`config.mk`:
```
export PLATFORM = ihp-sg13g2
export DESIGN_NAME = sa_addr_seq
export DESIGN_NICKNAME = d
export VERILOG_FILES = /design/src/rtl/sa_addr_seq.sv
export SDC_FILE = /design/constraint.sdc
export NUM_CORES = 1
export LEC_CHECK = 0
export CELL_PAD_IN_SITES_DETAIL_PLACEMENT = 1
export CELL_PAD_IN_SITES_GLOBAL_PLACEMENT = 1
export CORE_UTILIZATION = 36
export DETAILED_ROUTE_END_ITERATION = 10
export DONT_BUFFER_PORTS = 1
export GPL_TIMING_DRIVEN = 0
export PLACE_DENSITY = 0.72
export SLEW_MARGIN = 20
export SYNTH_ARGS = -nofsm -noshare
export SYNTH_HDL_FRONTEND = slang
export SYNTH_SLANG_ARGS = --single-unit
```
`constraint.sdc`:
```
create_clock -name clk -period 2.1 [get_ports clk]
set_clock_uncertainty 0.15 [all_clocks]
set_input_delay 0.42 -clock clk [delete_from_list [all_inputs] [get_ports clk]]
set_output_delay 0.42 -clock clk [all_outputs]
set_load 0.01 [all_outputs]
```
`src/rtl/sa_addr_seq.sv`:
```
// Serial-index sequencer for the systolic-array SRAM address selector.
// Sweeps 0..LAST_SER per tile, supports stall, and flags aligned read data.
module sa_addr_seq #(
    parameter int SER_W    = 7,
    parameter int LAST_SER = 102,
    parameter int IDLE_SER = 127,
    parameter int SRAM_LAT = 1,
    parameter int TILE_W   = 8
) (
    input  logic              clk,
    input  logic              rst,
    input  logic              start,
    input  logic [TILE_W-1:0] num_tiles,
    input  logic              stall,
    output logic              busy,
    output logic [SER_W-1:0]  addr_serial_num,
    output logic [TILE_W-1:0] tile_idx,
    output logic              out_valid,
    output logic              tile_done,
    output logic              done
);

    typedef enum logic [1:0] {IDLE, RUN, DRAIN, DONE} state_t;

    // Issue-to-array latency: selector register plus SRAM read latency.
    localparam int PIPE  = 1 + SRAM_LAT;
    localparam int CNT_W = $clog2(PIPE + 1);

    localparam logic [SER_W-1:0] LAST_V = SER_W'(LAST_SER);
    localparam logic [SER_W-1:0] IDLE_V = SER_W'(IDLE_SER);

    state_t            state, state_n;
    logic [SER_W-1:0]  ser_n;
    logic [TILE_W-1:0] tile_n;
    logic [TILE_W-1:0] ntiles_q, ntiles_n;
    logic [CNT_W-1:0]  cnt_q, cnt_n;
    logic [PIPE-1:0]   vpipe;
    logic              issue;
    logic              last_beat;

    // Next-state, next-index and issue decode.
    always_comb begin
        state_n   = state;
        ser_n     = addr_serial_num;
        tile_n    = tile_idx;
        ntiles_n  = ntiles_q;
        cnt_n     = cnt_q;
        issue     = 1'b0;
        last_beat = 1'b0;
        unique case (state)
            IDLE: begin
                if (start) begin
                    ntiles_n = num_tiles;
                    tile_n   = '0;
                    if (num_tiles != '0) begin
                        state_n = RUN;
                        ser_n   = '0;
                    end else begin
                        state_n = DONE;
                    end
                end
            end
            RUN: begin
                if (!stall) begin
                    issue = 1'b1;
                    if (addr_serial_num != LAST_V) begin
                        ser_n = addr_serial_num + SER_W'(1);
                    end else begin
                        last_beat = 1'b1;
                        if (tile_idx != ntiles_q - TILE_W'(1)) begin
                            ser_n  = '0;
                            tile_n = tile_idx + TILE_W'(1);
                        end else begin
                            state_n = DRAIN;
                            ser_n   = IDLE_V;
                            cnt_n   = CNT_W'(PIPE - 1);
                        end
                    end
                end
            end
            DRAIN: begin
                if (cnt_q == '0) begin
                    state_n = DONE;
                end else begin
                    cnt_n = cnt_q - CNT_W'(1);
                end
            end
            DONE: begin
                state_n = IDLE;
            end
            default: state_n = IDLE;
        endcase
    end

    // State, index and registered output update.
    always_ff @(posedge clk) begin
        if (rst) begin
            state           <= IDLE;
            addr_serial_num <= IDLE_V;
            tile_idx        <= '0;
            ntiles_q        <= '0;
            cnt_q           <= '0;
            vpipe           <= '0;
            busy            <= 1'b0;
            tile_done       <= 1'b0;
            done            <= 1'b0;
        end else begin
            state           <= state_n;
            addr_serial_num <= ser_n;
            tile_idx        <= tile_n;
            ntiles_q        <= ntiles_n;
            cnt_q           <= cnt_n;
            vpipe           <= (vpipe << 1) | PIPE'(issue);
            busy            <= (state_n != IDLE);
            tile_done       <= last_beat;
            done            <= (state_n == DONE);
        end
    end

    assign out_valid = vpipe[PIPE-1];

endmodule

```
==> impl_metrics.csv, run 1 <==
group,metric,value,unit
outcome,status,"finished clean",
setup_path,rrSetupSlack,0.25,ns
setup_path,max_stage_delay,0.28,ns
floorplan,fp-row-count,26,
setup_path,cp_top_family,"simple AND/OR/NAND/NOR gates",
sta,drv_fanout,0,
logic_synthesis,synth_cell_types,34,
placed_design,preCtsSetupSlack,0.0697,ns
clocking,numCtsBuffers,9,
sta,drv_slew,0,
finish,n_fill_cell,707,
floorplan,die_y,136,um
sta,relSlewSlack,0.825,
logic_synthesis,yosys_warnings,1,
clocking,tritoncts,"built",
logic_synthesis,synth.cell_area,0.00369,mm^2
floorplan,dieArea,0.0186,mm^2
clocking,cts_hold_buf,0,
min_path,min_from,"vpipe[0]",
logic_synthesis,synth_compound_area_frac,0.136,
logic_synthesis,muxShareOfSynthArea,0.0206,
logic_synthesis,synth_top_area_cell,"dfrbpq_1",
logic_synthesis,synth_comb_area_leader,"simple AND/OR/NAND/NOR gates",
power_and_ir_drop,powerDensity,320,mW/mm^2
setup_path,reg2reg_depth,8,
global_route,grt_use_total,0.0640,
routing,wire_per_inst,26.2,um
setup_path,path_buf_inv,2,
min_path,worstHoldPathType,"reg2reg",
sta,hold_ws,0.114,ns
sta,setup_tns,0,ns
finish,fin_cells,300,
clocking,worstSkewPairLatency,0.22,ns
global_route,grt_first_pass_wirelength,12800,um
floorplan,initial_utilization,0.373,
routing,dr.pass1.iters,4,
logic_synthesis,synth_xor_area_frac,0.0118,
setup_path,cp.arrival,1.79,ns
logic_synthesis,synth_area_per_cell,14.8,um^2
sta,rsz0062_at_grt,"false",
routing,drtIter0Drc,96,
clocking,clockBufferDepth,2,
clocking,cts-root-buf,"buf_4",
setup_path,crit_required,2.03,ns
logic_synthesis,synth_area_leaders,"dfrbpq_1, nand2_1, a21oi_1, nor2_1, o21ai_1",
logic_synthesis,synth_flop_cell,"dfrbpq_1",
power_and_ir_drop,p_leak,0.350,uW
routing,num_vias,1847,
global_route,antenna_found_initial,0,
min_path,min_to,"vpipe[1]",
setup_path,path_cells,"nor4_2 -> and4_1 -> a21oi_2 -> nor4_2 -> buf_8 -> buf_1 -> o21ai_1 -> a22oi_1",
setup_path,cp-end-kind,"flip-flop",
sta,final_hold_viol_count,0,
logic_synthesis,ys_ff_latch,32,
clocking,cts_sinks,32,
routing,drt_wl_total,7870,um
finish,drive_gt1_frac,0.0867,
sta,finalWorstSetupSlack,0.248,ns
routing,drcViolationCount,0,
clocking,path_clk_slew,0.04,ns
floorplan,io-pin-count,31,
setup_path,worstReg2RegStart,"ntiles_q[1]",
min_path,hold_depth,1,
floorplan,die_w,136,um
sta,fmax,540,MHz
routing,wl_metal2,4130,um
sta,finalCritPeriodShare,0.882,
job,drv_cap,0,
finish,antenna_cells,0,
routing,routed_via_density,6.16,
setup_path,startpoint,"ntiles_q[1]",
finish,layout_commonest_cell,"nand2_1",
floorplan,core_area,0.00991,mm^2
global_route,grt_pass1_vias,2021,
sta,fin_crit,1.85,ns
logic_synthesis,netlist_instances,250,
placed_design,portBuffers,0,
setup_path,crit_path_frequent_cell,"nor4_2",
sta,setup_viol,0,
clocking,htreeDepth,3,
global_route,grt_overflow,0,
logic_synthesis,yosysSeqAreaShare,0.424,
routing,wl_metal3,3370,um
setup_path,cp-start-kind,"flip-flop",
finish,utilization,0.417,
logic_synthesis,yosys.area.top_type_share,0.424,
floorplan,well_tap_count,0,
placed_design,place_hpwl,6090,um
routing,highest_layer,"Metal5",
setup_path,path_class,"reg2reg",
sta,worst_slew_pin_slew,0.439,ns
placed_design,dp.cells,290,
finish,final_cell_mix,"nand2_1, dfrbpq_1, tiehi",
setup_path,cp_max_fo,8,
power_and_ir_drop,ir_drop,3180,uV
finish,syn_to_final_growth,11.8,%
global_route,grt_max_degree,10,
routing,postRouteAntennaNets,0,
setup_path,r2r_end,"addr_serial_num[1]",
setup_path,critPathSlowestCell,"nor4_2",
placed_design,place_congestion,0.476,
finish,fin_nets,314,
routing,route.metal4.wl,312,um
logic_synthesis,yosys.area_share.simple,0.344,
kinds of logic after synthesis:
group | Yosys count
buf+inv | 24
simple gates | 137
other cells | 1
compound gates | 49
xor+xnor | 3
flops | 32
mux | 4
timing repair:
item                       4_1_cts  5_1_grt
gates resized for setup          0        1
setup buffers                    0        1
setup endpoints to repair        0       14
registers in the layout (all words and copies together) (netlist names):
register	cells
addr_serial_num	7
busy	1
cnt_q	2
done	1
ntiles_q	8
state	2
tile_done	1
tile_idx	8
vpipe	2
area by class of cell:
cell class,instances,area (um^2),share of cell area
Tie cell,32,232,0.0562
Buffer,9,145,0.0351
Multi-Input combinational cell,193,1900,0.460
Sequential cell,32,1570,0.380
Clock buffer,9,131,0.0316
Inverter,15,81.6,0.0198
Timing Repair Buffer,10,72.6,0.0176
metal layers:
metal   vias to the layer above  global-route usage
Metal5                        -                   0
Metal4                        5             0.00153
Metal1                      974                   -
Metal2                      820               0.164
Metal3                       48              0.0983
synthesized netlist by cell type, types with 4 or more instances:
master and number:
nand2_1 37, nor4_1 8, dfrbpq_1 32, and4_1 4, and3_1 4, and2_1 5
nand3_1 9, nand2b_1 8, inv_1 15, a21oi_1 19, a21o_1 4, nand4_1 7
o21ai_1 17, nor3_1 6, buf_8 4, nor2_1 23, nand3b_1 4, a221oi_1 6
nor2b_1 11
worst register-to-register path, delay by kind of cell (launching register included):
kind                   cells  stage delay, ns
AO/OA/AOI/OAI              3            0.29
buffers and inverters      2            0.31
flip-flops                 1            0.23
AND/OR/NAND/NOR            3            0.75
how the worst max path moves through the flow:
stage | endpoint | cells after the start
after CTS | addr_serial_num[1] | 8
after global routing | addr_serial_num[1] | 8
after floorplan | cnt_q[0] | 7
after global placement | tile_idx[7] | 7
final | addr_serial_num[1] | 8
after detailed placement | addr_serial_num[1] | 8
per-stage QoR:
stage | area [um^2] | power (uW)
finish | 4130 | 1320
global route | 4130 | 1390
CTS | 4120 | 1340
detailed placement | 3980 | 1030
global placement | 3920 | 1030
floorplan | 3920 | 993
power breakdown:
| group | switching (uW) | internal, uW |
|---|---|---|
| clock | 140 | 156 |
| sequential | 28.3 | 851 |
| combinational | 88.0 | 59.5 |
| total | 256 | 1070 |
Power figures use the tool's default switching activity.
==> run 2: changes to the inputs <==
--- a/config.mk
+++ b/config.mk
@@ -7,6 +7,7 @@
 export LEC_CHECK = 0
 export CELL_PAD_IN_SITES_DETAIL_PLACEMENT = 1
 export CELL_PAD_IN_SITES_GLOBAL_PLACEMENT = 1
+export CORE_ASPECT_RATIO = 1.4
 export CORE_UTILIZATION = 36
 export DETAILED_ROUTE_END_ITERATION = 10
 export DONT_BUFFER_PORTS = 1
==> run 2 against run 1 <==
Non-clock buffer count increased by 2; global-route usage about the same; first-iteration DRC count shrank 22%; count of clock-buffer cells in the layout unchanged; final cell count rose by 0.67%; maximum frequency is 0.66% lower; critical path type unchanged; largest cell class unchanged.
==> impl_metrics.csv, run 2 (synthesis gave the netlist of run 1 again) <==
group,metric,value,unit
outcome,status,"finished clean",
power_and_ir_drop,powerDensity,321,mW/mm^2
sta,fmax,536,MHz
sta,final_hold_viol_count,0,
clocking,worstSkewPairLatency,0.22,ns
setup_path,worstReg2RegStart,"tile_idx[0]",
finish,drive_gt1_frac,0.0894,
global_route,grt_first_pass_wirelength,12900,um
placed_design,dp.cells,290,
setup_path,r2r_end,"addr_serial_num[1]",
global_route,antenna_found_initial,0,
routing,wl_metal2,4730,um
floorplan,die_w,121,um
sta,finalCritPeriodShare,0.888,
finish,n_fill_cell,756,
sta,drv_slew,0,
finish,final_cell_mix,"nand2_1, dfrbpq_1, tiehi",
floorplan,core_area,0.00996,mm^2
floorplan,die_y,155,um
sta,rsz0062_at_grt,"false",
finish,layout_commonest_cell,"nand2_1",
sta,worst_slew_pin_slew,0.442,ns
global_route,grt_pass1_vias,1894,
clocking,tritoncts,"built",
routing,wl_metal3,3200,um
power_and_ir_drop,finalPower,1330,uW
min_path,worstHoldPathType,"reg2reg",
global_route,grt_use_total,0.0643,
setup_path,rrSetupSlack,0.24,ns
routing,routed_via_density,6.11,
setup_path,cp_max_fo,9,
setup_path,path_class,"reg2reg",
floorplan,dieArea,0.0187,mm^2
sta,setup_viol,0,
routing,drcViolationCount,0,
routing,drtIter0Drc,75,
finish,top_regs,"ntiles_q: 8 flops, tile_idx: 8 flops, addr_serial_num: 7 flops",
floorplan,well_tap_count,0,
routing,postRouteAntennaNets,0,
sta,finalWorstSetupSlack,0.236,ns
setup_path,cp-endpoint,"addr_serial_num[1]",
placed_design,preCtsSetupSlack,0.0331,ns
finish,antenna_cells,0,
global_route,grt_overflow,0,
global_route,grt_max_degree,10,
power_and_ir_drop,p_leak,0.345,uW
floorplan,io-pin-count,31,
clocking,cts-root-buf,"buf_4",
routing,drt_wl_total,8080,um
sta,relSlewSlack,0.824,
placed_design,place_hpwl,6260,um
sta,fin_crit,1.86,ns
setup_path,cp-start-kind,"flip-flop",
floorplan,initial_utilization,0.371,
floorplan,fp-row-count,31,
routing,route.metal4.wl,150,um
clocking,htreeDepth,3,
clocking,cts_sinks,32,
setup_path,startpoint,"tile_idx[0]",
job,drv_cap,0,
sta,hold_ws,0.121,ns
setup_path,cp-end-kind,"flip-flop",
setup_path,cp.arrival,1.81,ns
finish,fin_cells,302,
clocking,clockBufferDepth,2,
sta,setup_tns,0,ns
setup_path,reg2reg_depth,9,
finish,area.sequential,0.00157,mm^2
finish,syn_to_final_growth,12.2,%
sta,drv_fanout,0,
finish,fin_nets,316,
routing,wire_per_inst,26.7,um
routing,dr.pass1.iters,4,
power_and_ir_drop,ir_drop,2730,uV
routing,num_vias,1844,
clocking,cts_hold_buf,0,
placed_design,place_congestion,0.477,
setup_path,crit_required,2.05,ns
placed_design,portBuffers,0,
clocking,numCtsBuffers,9,
finish,multi_input_area,0.00190,mm^2
clocking,path_clk_slew,0.04,ns
[run 2: cell types whose count changed in the layout (fill, tap and decap cells not counted), sizes merged]
| cell | delta |
|---|---|
| buf | +2 |
[run 2: metal layers]
layer   global-route usage  part of all wire
Metal2               0.178              0.59
Metal3              0.0881              0.40
Metal4                   0             0.019
Metal5                   0                 0
[run 2: power by group]
group          total [uW]  switching, uW  internal, uW
clock                 305            148           156
combinational         147           87.6          59.6
sequential            879           28.6           850
[run 2: repair_timing]
item / CTS / global route
gates resized for setup: 0 / 1
setup endpoints to repair: 0 / 11
endpoints found under the hold margin: 0 / 0
setup buffers: 0 / 3
[run 2: final cells by class]
type | count | share of cell area
inverter | 15 | 0.0197
clock buffer | 9 | 0.0315
buffer | 9 | 0.0350
multi-input combinational | 193 | 0.458
sequential | 32 | 0.378
tie | 32 | 0.0560
timing repair buffer | 12 | 0.0214
[run 2: stage by stage]
stage                      util  cell area, um^2
after floorplan               -             3920
after global placement    0.394             3920
after detailed placement  0.400             3980
after CTS                 0.413             4120
after global routing      0.416             4150
final                     0.416             4150
[run 2: how the worst min path moves through the flow]
stage / from / end / cells after the start
5_1_grt: num_tiles[3] / ntiles_q[3] / 2
6_report: vpipe[0] / vpipe[1] / 1
3_5_place_dp: vpipe[0] / vpipe[1] / 1
4_1_cts: vpipe[0] / vpipe[1] / 1
3_3_place_gp: vpipe[0] / vpipe[1] / 1
2_1_floorplan: vpipe[0] / vpipe[1] / 1
[run 2: critical path: stages (launching register included)]
cell and delay [ns]:
dfrbpq_1 0.33, nor2b_1 0.19, nand4_1 0.16, and3_1 0.13
nor4_2 0.14, buf_2 0.14, buf_8 0.09, buf_1 0.18
o21ai_1 0.14, a22oi_1 0.08
==> run 3: changes to the inputs <==
--- a/config.mk
+++ b/config.mk
@@ -5,6 +5,7 @@
 export SDC_FILE = /design/constraint.sdc
 export NUM_CORES = 1
 export LEC_CHECK = 0
+export ABC_AREA = 1
 export CELL_PAD_IN_SITES_DETAIL_PLACEMENT = 1
 export CELL_PAD_IN_SITES_GLOBAL_PLACEMENT = 1
 export CORE_ASPECT_RATIO = 1.4
@@ -12,7 +13,7 @@
 export DETAILED_ROUTE_END_ITERATION = 10
 export DONT_BUFFER_PORTS = 1
 export GPL_TIMING_DRIVEN = 0
-export PLACE_DENSITY = 0.72
+export PLACE_DENSITY = 0.74
 export SLEW_MARGIN = 20
 export SYNTH_ARGS = -nofsm -noshare
 export SYNTH_HDL_FRONTEND = slang
==> run 3 against run 2 <==
Cell area down 8.0%; count of clock-buffer cells in the layout stayed put; synthesized cell count grew 2.0%; area after synthesis is 8.0% lower; largest power group unchanged; first-iteration DRC count stayed put; combinational power is 24% higher; register-to-register slack got worse by 0.05 ns; total power rose by 3.7%; sequential share of layout area grew 3.3 points.
==> impl_metrics.csv, run 3 <==
group,metric,value,unit
clocking,numCtsBuffers,9,
logic_synthesis,synth_flop_cell,"dfrbpq_1",
setup_path,path_buf_inv,2,
clocking,cts_sinks,32,
sta,drv_fanout,0,
power_and_ir_drop,powerDensity,362,mW/mm^2
clocking,clockBufferDepth,2,
floorplan,die_y,150,um
routing,route.metal4.wl,147,um
sta,relSlewSlack,0.825,
clocking,cts-root-buf,"buf_4",
floorplan,io-pin-count,31,
routing,dr.pass1.iters,4,
floorplan,dieArea,0.0176,mm^2
global_route,grt_first_pass_wirelength,11100,um
clocking,htreeDepth,3,
sta,rsz0062_at_grt,"false",
global_route,grt_use_total,0.0600,
setup_path,critPathSlowestCell,"dfrbpq_1",
sta,fmax,522,MHz
setup_path,max_stage_delay,0.20,ns
placed_design,preCtsSetupSlack,0.159,ns
sta,setup_tns,0,ns
power_and_ir_drop,p_leak,0.317,uW
routing,num_vias,1655,
global_route,antenna_found_initial,0,
logic_synthesis,yosys.area.top_type_share,0.461,
floorplan,well_tap_count,0,
floorplan,core_area,0.00925,mm^2
floorplan,fp-row-count,30,
floorplan,initial_utilization,0.367,
logic_synthesis,yosysMostFrequentCell,"nand2_1",
logic_synthesis,synth_area_leaders,"dfrbpq_1, nand2_1, a21oi_1, inv_1, nand3_1",
routing,drtIter0Drc,75,
sta,fin_crit,1.92,ns
min_path,worstHoldPathType,"reg2reg",
logic_synthesis,yosys_warnings,1,
logic_synthesis,netlist_instances,255,
global_route,grt_pass1_vias,1711,
routing,drt_wl_total,6970,um
clocking,cts_hold_buf,0,
global_route,grt_max_degree,9,
sta,hold_ws,0.118,ns
routing,drcViolationCount,0,
sta,worst_slew_pin_slew,0.438,ns
global_route,grt_overflow,0,
finish,drive_gt1_frac,0.0792,
finish,utilization,0.412,
routing,postRouteAntennaNets,0,
placed_design,place_hpwl,5650,um
setup_path,cp-end-kind,"flip-flop",
finish,antenna_cells,0,
finish,final_cell_mix,"nand2_1, inv_1, dfrbpq_1, tiehi, a21oi_1",
sta,drv_slew,0,
logic_synthesis,synth_top_area_cell,"dfrbpq_1",
logic_synthesis,synth_area_per_cell,13.3,um^2
routing,wl_metal3,2350,um
routing,routed_via_density,5.46,
sta,setup_viol,0,
logic_synthesis,synth.cell_area,0.00340,mm^2
placed_design,place_congestion,0.463,
setup_path,cp-start-kind,"flip-flop",
sta,finalWorstSetupSlack,0.184,ns
setup_path,cp_top_family,"simple AND/OR/NAND/NOR gates",
placed_design,portBuffers,0,
floorplan,die_w,117,um
setup_path,cp.arrival,1.87,ns
logic_synthesis,yosysSeqAreaShare,0.461,
routing,wl_metal2,4450,um
clocking,path_clk_slew,0.04,ns
setup_path,path_cells,"nor2_2 -> nand3_1 -> nor2_2 -> nand2_1 -> nand2_1 -> xnor2_1 -> nor2_1 -> nand2_1 -> nand2_1 -> nand2_2 -> buf_8 -> buf_1 -> nand3_1 -> nand2_1 -> nor2b_1",
clocking,worstSkewPairLatency,0.22,ns
job,drv_cap,0,
logic_synthesis,ys_ff_latch,32,
finish,fin_nets,317,
setup_path,crit_path_frequent_cell,"nand2_1",
power_and_ir_drop,ir_drop,2970,uV
finish,layout_commonest_cell,"nand2_1",
logic_synthesis,synthTopCellsByCount,"nand2_1, inv_1, dfrbpq_1",
clocking,tritoncts,"built",
setup_path,cp_max_fo,8,
outcome,status,"finished clean",
setup_path,crit_required,2.05,ns
logic_synthesis,synth_cell_types,25,
sta,final_hold_viol_count,0,
routing,wire_per_inst,23.0,um
sta,finalCritPeriodShare,0.912,
finish,syn_to_final_growth,12.3,%
finish,top_regs,"ntiles_q: 8 flops, tile_idx: 8 flops, addr_serial_num: 7 flops",
setup_path,path_class,"reg2reg",
==> run 3: kinds of logic after synthesis <==
kind of cell / count (synthesis) / synth area share
AND/OR/NAND/NOR: 132 / 0.321
AO/OA/AOI/OAI: 41 / 0.110
buffers and inverters: 43 / 0.0801
other: 1 / 0.00214
flip-flops: 32 / 0.461
XOR/XNOR: 6 / 0.0256
==> run 3: worst paths after layout <==
| kind | slack, ns | cells after the start | end | from |
|---|---|---|---|---|
| max | 0.18 | 15 | tile_idx[4] | ntiles_q[1] |
| max reg2reg | 0.18 | 15 | tile_idx[4] | ntiles_q[1] |
| min | 0.12 | 1 | vpipe[1] | vpipe[0] |
| min reg2reg | 0.12 | 1 | vpipe[1] | vpipe[0] |
==> run 3: power breakdown <==
part           total (uW)  switching, uW  internal, uW
clock network         296            140           156
logic                 183            114          68.8
registers             901           33.2           868
==> run 3: repair_timing <==
item | in CTS | in global routing
gates resized for setup | 0 | 1
setup endpoints to repair | 0 | 7
setup buffers | 0 | 1
==> run 3: final cells by class <==
class                      count  area [um^2]
buffer                         4         52.6
clock buffer                   9          131
fill                         714         5440
inverter                      39          220
multi-input combinational    179         1550
sequential                    32         1570
tie                           32          232
timing repair buffer           8         58.1
==> run 3: worst reg2reg max path, stage delays in order, from the launching register on <==
cell and delay, ns:
dfrbpq_1 0.20, nor2_2 0.11, nand3_1 0.19, nor2_2 0.10, nand2_1 0.08, nand2_1 0.05
xnor2_1 0.06, nor2_1 0.13, nand2_1 0.12, nand2_1 0.09, nand2_2 0.08, buf_8 0.09
buf_1 0.15, nand3_1 0.07, nand2_1 0.06, nor2b_1 0.05
==> run 3: metrics by stage <==
stage                     cells  area, um^2  total power, uW
after global routing        303        3820             1450
final                       303        3820             1380
after global placement      286        3620             1080
after floorplan             286        3620             1040
after CTS                   302        3800             1390
after detailed placement    293        3670             1090
==> run 3: routing by layer <==
| layer | global-route usage | share of wire | vias to the layer above |
|---|---|---|---|
| Metal1 | - | - | 910 |
| Metal2 | 0.185 | 0.64 | 718 |
| Metal3 | 0.0724 | 0.34 | 24 |
| Metal4 | 0 | 0.021 | 3 |
| Metal5 | 0 | 0.0036 | - |
